--- config.mk ---
export PLATFORM = asap7
export DESIGN_NAME = mem_port_arbiter
export DESIGN_NICKNAME = d
export VERILOG_FILES = /design/src/rtl/mem_port_arbiter.sv
export SDC_FILE = /design/constraint.sdc
export NUM_CORES = 1
export LEC_CHECK = 0
export BUFFER_PORTS_ARGS = -buffer_cell BUFx2_ASAP7_75t_R
export CORE_ASPECT_RATIO = 1.4
export CORE_MARGIN = 1
export CORE_UTILIZATION = 30
export CORNER = BC
export CTS_BUF_LIST = BUFx16f_ASAP7_75t_R
export CTS_CLUSTER_DIAMETER = 30
export DETAILED_ROUTE_END_ITERATION = 6
export GPL_ROUTABILITY_DRIVEN = 0
export HOLD_SLACK_MARGIN = 8.0
export PLACE_DENSITY_LB_ADDON = 0.25
export SKIP_LAST_GASP = 1
export SLEW_MARGIN = 15
export SYNTH_ARGS = -nofsm -noshare
export SYNTH_HDL_FRONTEND = slang
export SYNTH_SLANG_ARGS = --single-unit
--- constraint.sdc ---
# times in ps, capacitances in fF
create_clock -name clk -period 280 [get_ports clk]
set_input_delay 56 -clock clk [delete_from_list [all_inputs] [get_ports clk]]
set_output_delay 56 -clock clk [all_outputs]
set_load 0.5 [all_outputs]
--- src/rtl/mem_port_arbiter.sv ---
// Arbitrates one fixed-latency single-ported memory between instruction fetch and data access.
// Data wins ties; a starvation counter forces fetch through after STARVE_MAX contested data grants.
module mem_port_arbiter #(
  parameter int MEM_LAT    = 2,
  parameter int STARVE_MAX = 4
) (
  input  logic        clk,
  input  logic        reset,
  input  logic        if_req,
  input  logic [31:0] if_addr,
  output logic        if_gnt,
  output logic        if_rvalid,
  output logic [31:0] if_rdata,
  input  logic        d_req,
  input  logic        d_we,
  input  logic [31:0] d_addr,
  input  logic [31:0] d_wdata,
  input  logic [1:0]  d_size,
  input  logic        d_sign,
  output logic        d_gnt,
  output logic        d_rvalid,
  output logic [31:0] d_rdata,
  output logic        mem_en,
  output logic        mem_we,
  output logic [31:0] mem_addr,
  output logic [31:0] mem_wdata,
  output logic [1:0]  mem_size,
  output logic        mem_sign,
  input  logic [31:0] mem_rdata
);

  localparam int CW = $clog2(MEM_LAT) + 1;
  localparam int SW = $clog2(STARVE_MAX + 1);
  localparam logic [CW-1:0] CNT_LOAD   = CW'(MEM_LAT - 1);
  localparam logic [SW-1:0] STARVE_TOP = SW'(STARVE_MAX);
  localparam logic OWN_IF = 1'b0;
  localparam logic OWN_D  = 1'b1;

  typedef enum logic {
    IDLE = 1'b0,
    WAIT = 1'b1
  } state_t;

  state_t        state_r, state_s;
  logic [CW-1:0] cnt_r, cnt_s;
  logic          owner_r, owner_s;
  logic [SW-1:0] starve_r, starve_s;
  logic          slot_s, resp_s, if_win_s, d_win_s;

  // State, latency counter, owner and starvation counter registers.
  always_ff @(posedge clk or posedge reset) begin
    if (reset) begin
      state_r  <= IDLE;
      cnt_r    <= {CW{1'b0}};
      owner_r  <= OWN_IF;
      starve_r <= {SW{1'b0}};
    end else begin
      state_r  <= state_s;
      cnt_r    <= cnt_s;
      owner_r  <= owner_s;
      starve_r <= starve_s;
    end
  end

  // Issue-slot detection, winner selection and next-state computation.
  always_comb begin
    slot_s   = 1'b0;
    resp_s   = 1'b0;
    state_s  = state_r;
    cnt_s    = cnt_r;
    owner_s  = owner_r;
    starve_s = starve_r;

    case (state_r)
      IDLE: begin
        slot_s = ~reset;
      end
      WAIT: begin
        resp_s = (cnt_r == {CW{1'b0}});
        slot_s = ~reset & (cnt_r == {CW{1'b0}});
      end
      default: begin
        slot_s = 1'b0;
      end
    endcase

    // Data wins ties unless fetch has been held off STARVE_MAX times.
    if_win_s = slot_s & if_req & (~d_req | (starve_r == STARVE_TOP));
    d_win_s  = slot_s & d_req & ~if_win_s;

    if (if_win_s || d_win_s) begin
      state_s = WAIT;
      cnt_s   = CNT_LOAD;
      owner_s = d_win_s ? OWN_D : OWN_IF;
    end else if (resp_s) begin
      state_s = IDLE;
      cnt_s   = {CW{1'b0}};
    end else if (state_r == WAIT) begin
      cnt_s = cnt_r - CW'(1);
    end else begin
      state_s = state_r;
    end

    if (if_win_s) begin
      starve_s = {SW{1'b0}};
    end else if (d_win_s && if_req && (starve_r != STARVE_TOP)) begin
      starve_s = starve_r + SW'(1);
    end else begin
      starve_s = starve_r;
    end
  end

  // Memory port and grant drive for the selected requester.
  always_comb begin
    if_gnt    = if_win_s;
    d_gnt     = d_win_s;
    mem_en    = if_win_s | d_win_s;
    mem_we    = 1'b0;
    mem_addr  = 32'h0000_0000;
    mem_wdata = 32'h0000_0000;
    mem_size  = 2'b00;
    mem_sign  = 1'b0;
    if (d_win_s) begin
      mem_we    = d_we;
      mem_addr  = d_addr;
      mem_wdata = d_wdata;
      mem_size  = d_size;
      mem_sign  = d_sign;
    end else if (if_win_s) begin
      mem_addr  = if_addr;
      mem_size  = 2'b10;
    end else begin
      mem_addr  = 32'h0000_0000;
    end
  end

  // Response return decoded from registered state only.
  always_comb begin
    if_rvalid = resp_s & (owner_r == OWN_IF);
    d_rvalid  = resp_s & (owner_r == OWN_D);
    if_rdata  = mem_rdata;
    d_rdata   = mem_rdata;
  end

endmodule

# --- Yosys cells after proc, flatten, opt, wreduce, memory -nomap -nowiden ---
# Cells that the tools add are included.
op_classes:
  n_bitwise: 14
  n_reduce_logical: 7
  n_mux: 17
  eq_ne: 2
  add_sub_neg: 2
op_table:
  columns: ["cell", "count"]
  rows:
  - ["32-bit two-way mux", 3]
  - ["2-bit two-way mux", 5]
  - ["1-bit AND", 7]
  - ["1-bit two-way mux", 6]
  - ["3-bit two-way mux", 2]
  - ["1-bit inverter", 5]
  - ["2-bit nonzero test", 2]
  - ["3-bit by 1-bit adder with 3-bit output, second input constant", 1]
  - ["3-bit == test, second input constant", 1]
  - ["3-bit != test, second input constant", 1]
  - ["3-bit nonzero test", 1]
  - ["1-bit logical AND", 2]
  - ["2-bit zero test", 1]
  - ["1-bit bitwise OR", 2]
  - ["1-bit one-hot mux with 2 select lines", 1]
  - ["2-bit by 1-bit subtractor with 2-bit output, second input constant", 1]
  - ["1-bit logical OR", 1]
totals:
  inputBits: 136
  reg_bits: 7
  output_inout_bits: 137

# --- Logic depth before layout (Yosys ltp) ---
# Gate-level depths: netlist of run 1.
depth:
  ltp_word: 11
  ltp_mapped: 7
  ltp_nobuf: 4

# --- Worst setup path after synthesis of run 1 ---
# Ideal clock, no wire load.
synth_path:
  path_kind: "input -> output"
  start: "in reset"
  end: "out mem_wdata[10]"
  slack_ps: 51.8
  t_arrival_ps: 172.2
  stages: 6
  required_time_ps: 224.0
  path_cell_list: "INVx1 -> AND3x4 -> OA21x2 -> BUFx6f -> BUFx12f -> AND2x4"
synth_via:
  elab_chain_len: 8
  word_cells_on_any_way: 9
synth_lines:
  columns: ["item", "line_no", "source"]
  rows:
  - ["start, declared", "8", "input logic reset,"]
  - ["1-bit inverter (*)", "76, 80", null]
  - ["1-bit AND", "80", "slot_s = ~reset & (cnt_r == {CW{1'b0}});"]
  - ["1-bit one-hot mux with 2 select lines (*)", "74", "case (state_r)"]
  - ["1-bit AND (2 in series)", "88", "if_win_s = slot_s & if_req & (~d_req | (starve_r == STARVE_TOP));"]
  - ["1-bit inverter", "89", "d_win_s = slot_s & d_req & ~if_win_s;"]
  - ["1-bit AND (*)", "89", null]
  - ["32-bit two-way mux (*)", "123", "if (d_win_s) begin"]
  - ["end, declared", "26", "output logic [31:0] mem_wdata,"]
# Every way passes the cells marked *; elsewhere a longest branch is shown, timed or not.

# --- Worst setup path after layout of run 1 ---
layout_path:
  start: "reg state_r"
  end: "out mem_addr[17]"
layout_via:
  elab_chain_len: 7
  word_cells_on_any_way: 9
layout_lines:
  columns: ["item", "line_no", "source"]
  rows:
  - ["start, declared", "44", "state_t state_r, state_s;"]
  - ["start signal, assigned", "58", "state_r <= state_s;"]
  - ["1-bit inverter", "74", null]
  - ["1-bit one-hot mux with 2 select lines (*)", "74", null]
  - ["1-bit AND (2 in series)", "88", null]
  - ["1-bit inverter", "89", null]
  - ["1-bit AND", "89", null]
  - ["32-bit two-way mux (*)", "123", null]
  - ["end, declared", "25", "output logic [31:0] mem_addr,"]
# Marks and branches as above.

==> results.py, run 1 <==
metrics = {
    "run_status": {
        "status": "finished, final reports clean",
    },
    "routing": {
        "vias_per_cell": 5.939,
        "wl_microns": 803,
        "drt-initial-drc-count": 56,
        "drc_errors": 0,
        "wire_per_inst_microns": 1.898,
        "drt_pass1_iterations": 2,
        "drtAntennaViolNets": 0,
        "num_vias": 2512,
    },
    "sta": {
        "finalSetupViolCount": 0,
        "worst_pin_slew_ps": 40.91,
        "fin_tns_setup_ps": 0,
        "fin_crit_sh_pct": 97.36,
        "hold_violations": 0,
        "fin_hold_ws_ps": 47.79,
        "timing.final.max_slew_violations": 0,
        "skew_ps": 1.129,
        "fin_ws_ps": 7.392,
        "fmax_mhz": 3668,
        "rsz0062_at_grt": "false",
        "slew_headroom_pct": 87.22,
        "min_period_ps": 272.6,
    },
    "flow_run": {
        "drv_cap": 0,
    },
    "synth": {
        "synth_area_leaders": "BUFx2 19%, AND2x4 17%, OA211x2 15%",
        "yosysSeqAreaShare_pct": 10.42,
        "yosys.area.top_type_share_pct": 19.47,
        "syn_area_sq_um": 25.46,
        "syn_area_per_cell_sq_um": 0.1117,
        "yosysTopAreaCell": "BUFx2",
        "synth_cell_type_count": 26,
        "yosysWarnings": 1,
        "synth_cells": 228,
        "ys_ff_latch": 7,
    },
    "pwr": {
        "p_int_mw": 0.3663,
        "power.density_nw_per_um2": 15720,
        "ir_drop_uv": 4280,
        "comb_power_share_pct": 63.6,
        "p_total_mw": 0.5571,
        "sw_frac_of_total_pct": 34.25,
        "p_seq_share_pct": 14.5,
        "p_sw_mw": 0.1908,
        "p_leak_nw": 25.18,
        "p_clk_share_pct": 21.9,
    },
    "layout": {
        "fin_nets": 480,
        "final_cell_mix": "176 x BUFx2, 32 x OA211x2, 29 x AND2x4",
        "multi_input_area_sq_um": 14.61,
        "area_growth_pct": 39.23,
        "n_antenna_cell": 0,
        "regArea_sq_um": 2.654,
        "layout-drive-gt1-share_pct": 85.13,
        "fin_area_sq_um": 35.44,
        "num-fill-cells": 464,
        "layout_commonest_cell": "BUFx2",
    },
    "placement": {
        "dp_slack_ps": 24.23,
        "placement.cell_area_sq_um": 34.23,
        "portBuffers": 176,
        "hpwlAfterDp_microns": 682.5,
    },
    "worst_setup_path": {
        "worstPathArrival_ps": 217,
        "crit_required_ps": 224,
        "critPathKind": "flip-flop to output port",
        "reg2reg_depth": 5,
        "worstSetupStartpointType": "flip-flop",
        "rr_endpoint": "cnt_r[0]$_DFFE_PP0P_",
        "end_kind": "output port",
        "cp_max_fo": 36,
        "reg2reg_from": "state_r$_DFFE_PP0P_",
        "reg2reg_slack_ps": 113,
    },
    "worst_hold_path": {
        "hold_path.class": "input port to asynchronous set/reset pin",
    },
    "clock_network": {
        "ctsHtreeMaxLevel": 1,
        "cts_buffers": 3,
        "cts_hold_buf": 0,
        "clk_pin_slew_ps": 6,
        "cts.sinks": 7,
        "cts_tree": "done",
        "clock_path_buffers": 2,
        "cts_root_buffer": "BUFx16f",
        "clock_latency_ps": 27,
    },
    "die": {
        "die_y_microns": 12.90,
        "dieArea_sq_um": 126.2,
        "die_w_microns": 9.785,
        "io_pins": 273,
        "start_util_pct": 30.52,
        "core_area_sq_um": 83.40,
        "std_cell_rows": 40,
    },
    "global_routing": {
        "gr-usage-all-layers_pct": 7.100,
        "grt_pass1_wl_microns": 1183,
        "grt_start_max_net_pins": 37,
        "grt.overflow.total": 0,
        "grt_pass1_vias": 2566,
    },
}
[flip-flops by register name, indices dropped and copies added (netlist names)]
name      flops
cnt_r         2
owner_r       1
starve_r      3
state_r       1
[Yosys cell counts, drive strengths merged]
cell type  number
BUF            83
AO21           39
AND2           35
OA211          32
INV             9
DFFASRHQN       7
AND4            4
OR3             4
AND3            3
NOR2            3
OA21            2
OR2             2
AO221           1
AOI21           1
NAND2           1
OAI21           1
TIEHI           1
[kinds of logic after synthesis]
logic type	synth area share (%)
buffers and inverters	32.02
AOI/OAI and AO/OA	31.90
and+or+nand+nor	25.49
DFF	10.42
other	0.1718
[per-stage QoR]
| stage | cells | utilization [%] |
|---|---|---|
| after floorplan | 234 | - |
| after global placement | 417 | 41.05 |
| after detailed placement | 417 | 41.05 |
| after CTS | 422 | 42.36 |
| after global routing | 423 | 42.50 |
| final | 423 | 42.50 |
[layer usage]
layer | vias to the layer above | global-route usage, % | wire (microns)
M6 | 0 | 0.5435 | 5
M3 | 238 | 13.20 | 329
M7 | - | 0 | 0
M1 | 938 | - | -
M2 | 1117 | 12.41 | 242
M5 | 31 | 6.709 | 141
M4 | 188 | 2.759 | 84
[power groups by stage]
| stage | clock network, mW | registers (mW) | logic [mW] |
|---|---|---|---|
| 2_1_floorplan | 0 | 0.0774 | 0.292 |
| 3_3_place_gp | 0 | 0.0811 | 0.352 |
| 3_5_place_dp | 0 | 0.0813 | 0.353 |
| 4_1_cts | 0.123 | 0.0809 | 0.354 |
| 5_1_grt | 0.124 | 0.0822 | 0.373 |
| 6_report | 0.122 | 0.0807 | 0.355 |
[critical path, cell delays in order (launching register included)]
cell,delay (ps)
DFFASRHQNx1,49
AO21x1,24
AND3x4,22
BUFx4f,24
OA211x2,36
AO21x2,18
BUFx2,13
[layout make-up]
class | count | area share, %
clock inverters | 1 | 0.1234
inverters | 9 | 1.111
clock buffers | 3 | 2.715
repair buffers | 188 | 39.90
tie cells | 7 | 0.8638
multi-input cells | 128 | 41.22
flip-flops and latches | 7 | 7.487
well taps | 80 | 6.582
[worst max-delay path by stage]
| stage | startpoint | endpoint | slack, ps | cells past startpoint |
|---|---|---|---|---|
| after floorplan | reset | mem_wdata[10] | 52 | 6 |
| after global placement | cnt_r[1]$_DFFE_PP0P_ | mem_addr[15] | 25 | 6 |
| after detailed placement | cnt_r[1]$_DFFE_PP0P_ | mem_addr[14] | 24 | 6 |
| after CTS | state_r$_DFFE_PP0P_ | mem_addr[17] | 1 | 6 |
| after global routing | state_r$_DFFE_PP0P_ | mem_addr[18] | 0.2 | 6 |
| final | state_r$_DFFE_PP0P_ | mem_addr[17] | 7 | 6 |
[repair_timing]
item | in CTS | in global routing
pin swaps | 0 | 5
setup buffers | 1 | 1
gates resized for setup | 0 | 1
setup endpoints to repair | 32 | 31
(Power assumes the default switching activity.)
==> inputs of run 2 (changes only) <==
Settings changed: BUFFER_PORTS_ARGS -buffer_cell BUFx2_ASAP7_75t_R to -buffer_cell BUFx4_ASAP7_75t_R.
==> results.py, run 2 (synthesis gave the netlist of run 1 again) <==
metrics = {
    "run_status": {
        "status": "finished, final reports clean",
    },
    "sta": {
        "worst_pin_slew_ps": 40.98,
        "fin_tns_setup_ps": 0,
        "fin_crit_sh_pct": 98.51,
        "fmax_mhz": 3625,
        "hold_violations": 0,
        "slew_headroom_pct": 87.19,
        "skew_ps": 0.8193,
        "timing.final.max_slew_violations": 0,
        "finalSetupViolCount": 0,
        "min_period_ps": 275.8,
        "fin_hold_ws_ps": 53.95,
        "rsz0062_at_grt": "false",
    },
    "worst_setup_path": {
        "worstPathArrival_ps": 220,
        "end_kind": "output port",
        "cp_top_family": "flip-flops",
        "cp_max_fo": 30,
        "cp.buffers_inverters": 2,
        "crit_path_cell_trace": "AO21x1 > AND3x4 > OA21x2 > BUFx10 > AND2x2 > BUFx4",
        "max_stage_delay_ps": 49,
        "critPathKind": "flip-flop to output port",
        "worstSetupStartpointType": "flip-flop",
        "crit_path_top_delay_cell": "DFFASRHQNx1",
        "crit_required_ps": 224,
    },
    "pwr": {
        "sw_frac_of_total_pct": 31.15,
        "comb_power_share_pct": 67.1,
        "ir_drop_uv": 3843,
        "p_sw_mw": 0.1910,
        "p_clk_share_pct": 19.8,
        "p_seq_share_pct": 13.1,
        "power.density_nw_per_um2": 15150,
        "p_leak_nw": 30.72,
        "p_int_mw": 0.4223,
    },
    "global_routing": {
        "grt.overflow.total": 0,
        "gr-usage-all-layers_pct": 7.770,
        "grt_start_max_net_pins": 31,
        "grt_pass1_wl_microns": 1278,
        "grt_pass1_vias": 2620,
    },
    "clock_network": {
        "clk_pin_slew_ps": 6,
        "cts_root_buffer": "BUFx16f",
        "clock_path_buffers": 2,
        "clock_latency_ps": 27,
        "ctsHtreeMaxLevel": 1,
        "cts.sinks": 7,
        "cts_hold_buf": 0,
        "cts_tree": "done",
        "cts_buffers": 3,
    },
    "die": {
        "dieArea_sq_um": 126.2,
        "die_y_microns": 12.90,
        "die_w_microns": 9.785,
        "io_pins": 273,
        "start_util_pct": 30.52,
        "core_area_sq_um": 83.40,
        "std_cell_rows": 40,
    },
    "layout": {
        "num-fill-cells": 477,
        "regMostFlops": "starve_r",
        "layout-drive-gt1-share_pct": 85.13,
        "area_growth_pct": 59.05,
        "fin_nets": 480,
        "regArea_sq_um": 2.654,
        "multi_input_area_sq_um": 14.61,
        "final_cell_mix": "176 x BUFx4, 32 x OA211x2, 29 x AND2x4",
        "top_regs": "starve_r: 3 flops, cnt_r: 2 flops",
        "n_antenna_cell": 0,
        "largest_reg_flops": 3,
        "layout_commonest_cell": "BUFx4",
    },
    "routing": {
        "drtAntennaViolNets": 0,
        "drt_pass1_iterations": 2,
        "vias_per_cell": 6.035,
        "num_vias": 2553,
        "drt-initial-drc-count": 58,
        "wl_microns": 841,
        "drc_errors": 0,
        "wire_per_inst_microns": 1.988,
    },
    "flow_run": {
        "drv_cap": 0,
    },
    "placement": {
        "portBuffers": 176,
        "hpwlAfterDp_microns": 729.6,
    },
    "worst_hold_path": {
        "hold_path.class": "input port to asynchronous set/reset pin",
    },
}
run 2: worst min-delay path, delay by kind of cell:
kind	cells	cell delay, ps
buffers and inverters	3	43
run 2: path summary, 6_finish.rpt:
check                      slack (ps)                    start  cells past startpoint                       to
setup / recovery                    4      state_r$_DFFE_PP0P_                      6                   mem_we
hold / removal                     54                    reset                      3  starve_r[2]$_DFFE_PP0P_
setup reg to reg                  105  starve_r[0]$_DFFE_PP0P_                      5  starve_r[0]$_DFFE_PP0P_
hold reg to reg                    54      owner_r$_DFFE_PP0P_                      2      owner_r$_DFFE_PP0P_
max in group asynchronous         214                    reset                      3     cnt_r[0]$_DFFE_PP0P_
min in group clk                   54      owner_r$_DFFE_PP0P_                      2      owner_r$_DFFE_PP0P_
run 2: power by group through the flow:
stage,clock [mW],sequential (mW),combinational (mW)
floorplan,0,0.0774,0.292
global placement,0,0.0808,0.412
detailed placement,0,0.0813,0.414
CTS,0.122,0.0808,0.415
global route,0.123,0.0822,0.430
finish,0.121,0.0805,0.411
run 2: repair_timing:
action / CTS / global route
pin swaps: 0 / 1
endpoints found under the setup margin: 9 / 26
endpoints found under the hold margin: 0 / 0
setup buffers: 1 / 0
resized for setup: 0 / 1
run 2: cell type report:
type | instances | area share, %
Clock buffer | 3 | 2.377
Clock inverter | 1 | 0.1080
Inverter | 9 | 0.9723
Multi-Input combinational cell | 128 | 36.08
Sequential cell | 7 | 6.554
Tap cell | 80 | 5.762
Tie cell | 7 | 0.7562
Timing Repair Buffer | 188 | 47.39
run 2: layer usage:
layer,vias to the layer above,wire length [microns],global-route usage (%)
M1,938,-,-
M2,1170,250,13.92
M3,222,360,14.68
M4,196,80,2.601
M5,27,145,7.109
M6,0,5,0.5435
M7,-,0,0
run 2: stage by stage:
step                instances  total power [mW]  worst slack (ps)  util, %  instance area [sq um]
floorplan                 234            0.3698             51.79        -                  25.72
global placement          418            0.4932             21.27    47.17                  39.34
detailed placement        418            0.4953             21.17    47.17                  39.34
CTS                       423            0.6183             4.814    48.48                  40.43
global route              423            0.6357            0.5467    48.55                  40.49
finish                    423            0.6133             4.169    48.55                  40.49
==> inputs of run 3 (changes only) <==
Settings changed: CELL_PAD_IN_SITES_DETAIL_PLACEMENT from default to 1, CELL_PAD_IN_SITES_GLOBAL_PLACEMENT from default to 1, CORE_UTILIZATION 30 to 21.
==> results.py, run 3 (synthesis gave the netlist of run 1 again) <==
metrics = {
    "placement": {
        "portBuffers": 176,
        "placement.cell_area_sq_um": 40.21,
        "hpwlAfterDp_microns": 791.4,
    },
    "routing": {
        "vias_per_cell": 5.765,
        "wire_per_inst_microns": 2.081,
        "wl_microns": 930,
        "drt_pass1_iterations": 2,
        "drt-initial-drc-count": 52,
        "num_vias": 2577,
        "drtAntennaViolNets": 0,
        "drc_errors": 0,
    },
    "clock_network": {
        "cts_buffers": 3,
        "clock_path_buffers": 2,
        "cts.sinks": 7,
        "cts_tree": "done",
        "cts_root_buffer": "BUFx16f",
        "clock_latency_ps": 27,
        "ctsHtreeMaxLevel": 1,
        "clk_pin_slew_ps": 6,
    },
    "layout": {
        "fin_area_sq_um": 41.99,
        "regArea_sq_um": 2.654,
        "top_regs": "starve_r: 3 flops, cnt_r: 2 flops",
        "area_growth_pct": 64.95,
        "largest_reg_flops": 3,
        "layout_commonest_cell": "BUFx4",
        "multi_input_area_sq_um": 14.70,
        "final_util_pct": 35.83,
        "layout-drive-gt1-share_pct": 85.27,
        "fin_nets": 490,
        "regMostFlops": "starve_r",
        "final_cell_mix": "176 x BUFx4, 32 x OA211x2, 29 x AND2x4",
        "num-fill-cells": 770,
        "n_antenna_cell": 0,
    },
    "die": {
        "die_w_microns": 11.31,
        "io_pins": 273,
        "core_area_sq_um": 117.2,
        "std_cell_rows": 47,
        "start_util_pct": 21.72,
        "dieArea_sq_um": 169.9,
        "die_y_microns": 15.03,
    },
    "pwr": {
        "power.density_nw_per_um2": 15310,
        "ir_drop_uv": 3420,
        "p_leak_nw": 31.85,
    },
    "worst_setup_path": {
        "crit_path_cell_trace": "AOI21x1 > OR3x2 > BUFx6f > NOR2x2 > BUFx6f > AO21x2 > BUFx4",
        "cp_top_family": "buffers and inverters",
        "path_common_cell": "BUFx6f",
        "critPathKind": "flip-flop to output port",
        "end_kind": "output port",
        "path_depth": 7,
        "cp_max_fo": 20,
        "max_stage_delay_ps": 49,
        "worstPathArrival_ps": 220,
        "crit_required_ps": 224,
        "reg2reg_depth": 5,
        "cp.buffers_inverters": 3,
        "worstSetupStartpointType": "flip-flop",
        "crit_path_top_delay_cell": "DFFASRHQNx1",
    },
    "sta": {
        "skew_ps": 0.6749,
        "slew_headroom_pct": 87.61,
        "fin_crit_sh_pct": 98.73,
        "worst_pin_slew_ps": 39.63,
        "finalSetupViolCount": 0,
        "fmax_mhz": 3617,
        "timing.final.max_slew_violations": 0,
        "hold_violations": 0,
        "min_period_ps": 276.4,
    },
    "flow_run": {
        "drv_cap": 0,
    },
    "worst_hold_path": {
        "hold_path.class": "flip-flop to flip-flop",
        "whs_path_depth": 2,
    },
    "run_status": {
        "status": "finished, final reports clean",
    },
    "global_routing": {
        "grt_pass1_vias": 2652,
        "grt.overflow.total": 0,
        "grt_pass1_wl_microns": 1320,
        "grt_start_max_net_pins": 27,
        "gr-usage-all-layers_pct": 6.128,
    },
}
## run 3: worst register-to-register path, stage delays in order (launching register included)
cell and delay (ps):
DFFASRHQNx1 52, NAND2x1 17, OA21x2 20, BUFx3 25, AND3x1 26, AO21x1 12
## run 3: repair_timing
action,CTS,global route
pin swaps,0,2
endpoints found under the setup margin,60,54
setup buffers,1,6
gates resized for setup,0,0
hold buffers,0,0
gates cloned,0,2
## run 3: routing by layer
metal	wire (microns)	up-vias	GRT usage (%)	part of all wire, %
M7	0	-	0	0
M6	5	0	0.3521	0.54
M5	164	13	6.406	18
M4	89	204	2.151	9.6
M3	417	208	11.55	45
M2	255	1192	10.05	27
M1	-	960	-	-
## run 3: final timing paths
kind / start / endpoint / slack [ps]
worst max register to register: starve_r[0]$_DFFE_PP0P_ / starve_r[0]$_DFFE_PP0P_ / 115
worst max-delay path: state_r$_DFFE_PP0P_ / mem_addr[27] / 4
worst min-delay path: owner_r$_DFFE_PP0P_ / owner_r$_DFFE_PP0P_ / 53
worst min register to register: owner_r$_DFFE_PP0P_ / owner_r$_DFFE_PP0P_ / 53
max in group asynchronous: reset / starve_r[0]$_DFFE_PP0P_ / 214
min in group asynchronous: reset / state_r$_DFFE_PP0P_ / 55
## run 3: area by class of cell
cell class              count  area share, %
multi-input cells         129          35.00
clock inverters             1         0.1042
flip-flops and latches      7          6.319
tie cells                   7         0.7292
repair buffers            197          48.09
well taps                  94          6.528
inverters                   9         0.9375
clock buffers               3          2.292
## run 3: metrics by stage
step	setup TNS (ps)	total power, mW	std cells	hold WS (ps)	worst slack [ps]
3_3_place_gp	0	0.5033	434	53.47	19.72
3_5_place_dp	0	0.5072	434	53.41	17.73
5_1_grt	-21.91	0.6680	447	54.33	-2.125
4_1_cts	0	0.6303	439	52.27	2.291
6_report	0	0.6430	447	53.44	3.566
2_1_floorplan	0	0.3698	234	48.69	51.79
## run 3: power breakdown
group	switching, mW	total [mW]	internal, mW
registers	0.0209	0.0810	0.0601
logic	0.155	0.440	0.285
clock network	0.0238	0.122	0.0980
total	0.200	0.643	0.443
